[config.mk]
export PLATFORM = asap7
export DESIGN_NAME = acc_req_queue
export DESIGN_NICKNAME = d
export VERILOG_FILES = /design/src/rtl/acc_req_queue.sv
export SDC_FILE = /design/constraint.sdc
export NUM_CORES = 1
export LEC_CHECK = 0
export BUFFER_PORTS_ARGS = -buffer_cell BUFx2_ASAP7_75t_R
export CAP_MARGIN = 20
export CORE_AREA = 1.5 1.5 23.4 23.6
export CORNER = BC
export CTS_CLUSTER_DIAMETER = 25
export DETAILED_ROUTE_END_ITERATION = 10
export DIE_AREA = 0 0 24.9 25.1
export PLACE_DENSITY = 0.8
export SYNTH_ARGS = -nofsm -noshare
export SYNTH_HDL_FRONTEND = slang
export SYNTH_SLANG_ARGS = --single-unit
[constraint.sdc]
# times in ps, capacitances in fF
create_clock -name clk -period 365 [get_ports clk]
set_input_delay 73 -clock clk [delete_from_list [all_inputs] [get_ports clk]]
set_output_delay 73 -clock clk [all_outputs]
set_load 10 [all_outputs]
[src/rtl/acc_req_queue.sv]
// Per-core accumulate request buffer: one circular FIFO per accumulator, each head
// offered to the accumulator arbiter as an independent valid/ready request.
module acc_req_queue #(
  parameter int N_ACC = 3,
  parameter int DEPTH = 4,
  parameter int AW    = $clog2(N_ACC)
) (
  input  logic                                   clk,
  input  logic                                   reset,
  input  logic                                   push_valid,
  input  logic [AW-1:0]                          push_acc,
  input  logic [31:0]                            push_data,
  output logic                                   push_ready,
  output logic [N_ACC-1:0]                       req_valid,
  input  logic [N_ACC-1:0]                       req_ready,
  output logic [N_ACC*32-1:0]                    req_data,
  output logic [N_ACC*($clog2(DEPTH)+1)-1:0]     count,
  output logic                                   all_empty
);

  localparam int PW = $clog2(DEPTH);
  localparam int CW = PW + 1;

  logic [CW-1:0] wptr_q [N_ACC];
  logic [CW-1:0] wptr_d [N_ACC];
  logic [CW-1:0] rptr_q [N_ACC];
  logic [CW-1:0] rptr_d [N_ACC];
  logic [31:0]   mem_q  [N_ACC][DEPTH];

  logic [N_ACC-1:0] full;
  logic [N_ACC-1:0] empty;
  logic [N_ACC-1:0] push_sel;
  logic [N_ACC-1:0] pop;

  // Status and handshakes depend only on registered pointers, push_acc and
  // req_ready of the same FIFO; push_ready never sees req_ready.
  always_comb begin
    // NOTE: every always_comb output gets a default first so no path leaves it unassigned (no latch).
    push_ready = 1'b0;
    full       = '0;
    empty      = '0;
    push_sel   = '0;
    pop        = '0;
    for (int i = 0; i < N_ACC; i++) begin
      empty[i] = (wptr_q[i] == rptr_q[i]);
      full[i]  = (wptr_q[i][PW-1:0] == rptr_q[i][PW-1:0]) &&
                 (wptr_q[i][PW] != rptr_q[i][PW]);
      // An out-of-range index matches no FIFO, so push_ready stays low for it.
      if (push_acc == AW'(i) && !full[i]) push_ready = 1'b1;
      push_sel[i] = push_valid && (push_acc == AW'(i)) && !full[i];
      pop[i]      = !empty[i] && req_ready[i];
      wptr_d[i]   = wptr_q[i] + CW'(push_sel[i]);
      rptr_d[i]   = rptr_q[i] + CW'(pop[i]);
    end
  end

  // NOTE: sequential state uses non-blocking assignments so all registers update from pre-edge values.
  always_ff @(posedge clk) begin
    if (reset) begin
      for (int i = 0; i < N_ACC; i++) begin
        wptr_q[i] <= '0;
        rptr_q[i] <= '0;
      end
    end else begin
      for (int i = 0; i < N_ACC; i++) begin
        wptr_q[i] <= wptr_d[i];
        rptr_q[i] <= rptr_d[i];
      end
    end
  end

  // NOTE: storage is not reset; equal pointers after reset make every stale entry invisible.
  always_ff @(posedge clk) begin
    for (int i = 0; i < N_ACC; i++) begin
      if (push_sel[i] && !reset) mem_q[i][wptr_q[i][PW-1:0]] <= push_data;
    end
  end

  always_comb begin
    req_valid = '0;
    req_data  = '0;
    count     = '0;
    for (int i = 0; i < N_ACC; i++) begin
      req_valid[i]          = !empty[i];
      req_data[i*32 +: 32]  = mem_q[i][rptr_q[i][PW-1:0]];
      count[i*CW +: CW]     = wptr_q[i] - rptr_q[i];
    end
    all_empty = &empty;
  end

endmodule

* Word-level counts from Yosys, hierarchy flattened *
Memory sizes are Yosys's and may differ from the RTL's.
Cells that the tools add are included.

operators by class
  add/subtract/negate cells = 9
  order comparisons = 9
  equal/unequal tests = 11
  muxes and demuxes = 39
  bitwise gates (word level) = 12
  reduce and logical (&&, ||, !) cells = 32

operators by type and width
  operator                                                                       count
  128-bit two-way mux                                                            7
  32-bit two-way mux                                                             9
  128-bit OR reduction                                                           2
  32-bit binary-select mux with 2-bit select                                     3
  32-bit demux with 2-bit select                                                 3
  1-bit logical AND                                                              21
  3-bit by 1-bit adder with 3-bit output                                         6
  3-bit >= comparator (second input constant)                                    6
  3-bit two-way mux                                                              6
  2-bit inverter with 3-bit output                                               6
  3-bit equality test                                                            3
  3-bit by 1-bit less-than comparator with 1-bit output (second input constant)  3
  1-bit two-way mux                                                              9
  3-bit subtractor                                                               3
  1-bit zero test                                                                7
  2-bit equality test                                                            3
  1-bit bitwise OR                                                               6
  2-bit two-way mux                                                              2
  1-bit != test                                                                  3
  3-bit AND reduction                                                            1
  2-bit by 1-bit equality test with 1-bit output (second input constant)         1
  2-bit equality test (second input constant)                                    1
  2-bit zero test                                                                1

word-level totals
  bits in registers = 0
  memory bits (writable) = 402
  input bits = 40
  output and inout port bits = 110
  word-level logic and storage cells = 115
  memories = 3

memories
  memory  words  width  rd ports  clocked after Yosys merged registers in  wr ports  RTL line  source
  mem_q   3      128    3         0                                        1         28        logic [31:0] mem_q [N_ACC][DEPTH];
  rptr_q  3      3      3         0                                        3         26        logic [CW-1:0] rptr_q [N_ACC];
  wptr_q  3      3      3         0                                        3         24        logic [CW-1:0] wptr_q [N_ACC];

* Depth between registers and ports, before layout *
  depth after elaboration = 10
  depth in mapped cells = 8

* Least setup slack after synthesis *
No wires, ideal clock.

  path type = register -> output
  from = memory wptr_q[0][6] (netlist name)
  to = output port push_ready
  arrival time = 222.8 ps
  required time = 292.0 ps
  slack = 69.2 ps
  stages on the path, launching flop included = 7
  buffers on the path = 2
  cells stage by stage = DFFHQNx1 XOR2x2 OR3x2 BUFx6f BUFx4f AND3x1 AO221x1

RTL lines
  item         RTL line  source
  from (decl)  24
  to (decl)    13        output logic push_ready,

==> flow_metrics.tcl <==
set metrics [dict create \
    power_density_nw_per_um2 15700 \
    power.leakage_nw 187 \
    final.period_utilization_pct 117 \
    rsz0062_at_grt "false" \
    num-nets-final 2375 \
    drt-wirelength-per-cell_um 2.59 \
    start_kind "flop" \
    worst_slack_ps -63.3 \
    r2r_cells 5 \
    gp_congestion 0.586 \
    cts_sinks 402 \
    syn_area_per_cell_sq_um 0.121 \
    p_total_mw 4.60 \
    finalMaxSlewViolations 0 \
    crit_chain "BUFx6f > NAND2x1 > OA211x2 > AO21x1 > BUFx2" \
    cp-startpoint "rptr_q[0][1]" \
    synthCells 2351 \
    tns_ps -642 \
    post-place-ws_ps 65.9 \
    setup_viol 19 \
    drt_iter0_drc 569 \
    ios 150 \
    fill_cells 2420 \
    drive_gt1_share_pct 16.4 \
    path_depth 5 \
    ys_seq_area_share_pct 41.4 \
    postCtsSetupRepairBufs 0 \
    die-area_sq_um 625 \
    insertion_delay_ps 70 \
    grt_usage_pct 11.9 \
    cts_tree "built" \
    finalClockSkew_ps 7.07 \
    grt_pass1_vias 18300 \
    vias_per_cell 8.27 \
    overflow 0 \
    critical_path_class "flop to primary output" \
    drc_errors 0 \
    critical-path-top-delay-family "flip-flops" \
    min-delay-start "reset" \
    yosys_warnings 4 \
    ys.flop_type "DFFHQNx1" \
    h-tree-depth 1 \
    cts-root-buf "BUFx8" \
    async_reset_ff_share_pct 0 \
    cts_buffer_depth 3 \
    coreArea_sq_um 478 \
    endpoint_kind "primary output" \
    whs_ps 32.7 \
    synthToLayoutAreaGrowth_pct 3.23 \
    finalCriticalPeriod_ps 428 \
    tightest_slew_ps 304 \
    r2r-start "rptr_q[0][6]" \
    grt_pass1_wl_um 9820 \
    num_vias 20700 \
    max_freq_mhz 2330 \
    fin_util_pct 61.2 \
    final_cell_mix "587 x AO21x1, 399 x DFFHQNx1, 333 x INVx1, 173 x AND3x1, 152 x BUFx2" \
    dpl.hpwl_um 4160 \
    crit_slowest_cell "DFFHQNx3" \
    hold_viol 0 \
    synth_nets 2394 \
    dr.pass1.iters 6 \
    cp_data_required_time_ps 292 \
    port_buffers 149 \
    violations "negative setup slack" \
    hold_depth 3 \
    die_w_um 24.9 \
    cp_data_arrival_time_ps 355 \
    diodes 0 \
    die_h_um 25.1 \
    final_common_cell "AO21x1" \
    ant_nets 0 \
    hold_path.class "input port to flop" \
    initial_core_util_pct 59.2 \
    grt_start_max_net_pins 97 \
    cts.clk_slew.worst_paths_ps 15 \
    status "finished, violations left" \
    critPathBufInv 2 \
    ys_ff_latch 402 \
    netlist_area_sq_um 283 \
    rows 81 \
    slew_headroom_pct 4.88 \
    maxCapViolCount 0 \
    crit_fanout 88 \
    cts_buffers 21 \
    peakVddDrop_v 0.00740 \
    routed_wl_um 6490 \
    synth_cell_types 35 \
    cpPeakStageDelay_ps 53 \
]
## Yosys cell counts (8+ instances only)
library cell  count  area share [%]
AND2x2           10            0.31
AND3x1          173             5.3
AND4x1          138             5.0
AO21x1          587              18
AOI21x1         102             4.2
BUFx2           161             4.1
BUFx3            58             1.8
BUFx4f           13            0.54
DFFHQNx1        402              41
INVx1           334             5.2
NAND2x1         104             3.2
NOR2x1          105             3.2
OA211x2          96             4.0
XOR2x2            8            0.45
## logic make-up (layout without fill, tap and decap cells)
kind of cell,after synthesis,count (layout),share of synthesized area (%)
adders and majority gates,3,3,0.216
and+or+nand+nor,561,561,18.7
DFF,402,402,41.4
buffers and inverters,576,571,12.1
AOI/OAI and AO/OA,793,793,26.8
xor gates and xnor gates,16,16,0.911
## cell type report
class                   instances  area, sq um  area share, %
inverters                     337         14.8           5.06
clock inverters                 3        0.248         0.0847
well taps                     162         4.72           1.61
flip-flops and latches        402          117           40.1
clock buffers                  34         8.03           2.75
multi-input cells            1373          132           45.1
repair buffers                197         15.5           5.29
## tightest hold or removal path, cell delays in order
cell     delay (ps)
BUFx2            20
AO21x1           15
AOI21x1           6
## final timing paths
check	endpoint	slack (ps)
worst min-delay path	rptr_q[0][1]	33
worst max register to register	mem_q[0][365]	54
worst min register to register	mem_q[0][382]	45
worst max-delay path	req_data[2]	-63
## what timing repair did
action / CTS / global route
hold endpoints to repair: 0 / 0
gates resized for setup: 0 / 1
hold buffers: 0 / 0
setup endpoints to repair: 0 / 17
## metrics by stage
| stage | std cells | cell area [sq um] |
|---|---|---|
| after floorplan | 2351 | 283 |
| after global placement | 2471 | 284 |
| after detailed placement | 2471 | 284 |
| after CTS | 2508 | 293 |
| after global routing | 2508 | 293 |
| final | 2508 | 293 |
## sequential cells by signal, indices dropped and copies added, names as in the netlist
signal  count
mem_q     384
rptr_q      9
wptr_q      9
## routing by layer
layer | global-route usage (%) | wire, um
M2 | 28.3 | 2190
M5 | 2.25 | 169
M7 | 0 | 0
M6 | 0 | 0
M3 | 24.5 | 3170
M4 | 3.20 | 963
## where the power goes
part | internal, mW | switching [mW] | total, mW
clock network | 0.605 | 0.580 | 1.19
logic | 0.484 | 0.837 | 1.32
registers | 1.97 | 0.119 | 2.09
(Power assumes the default switching activity.)
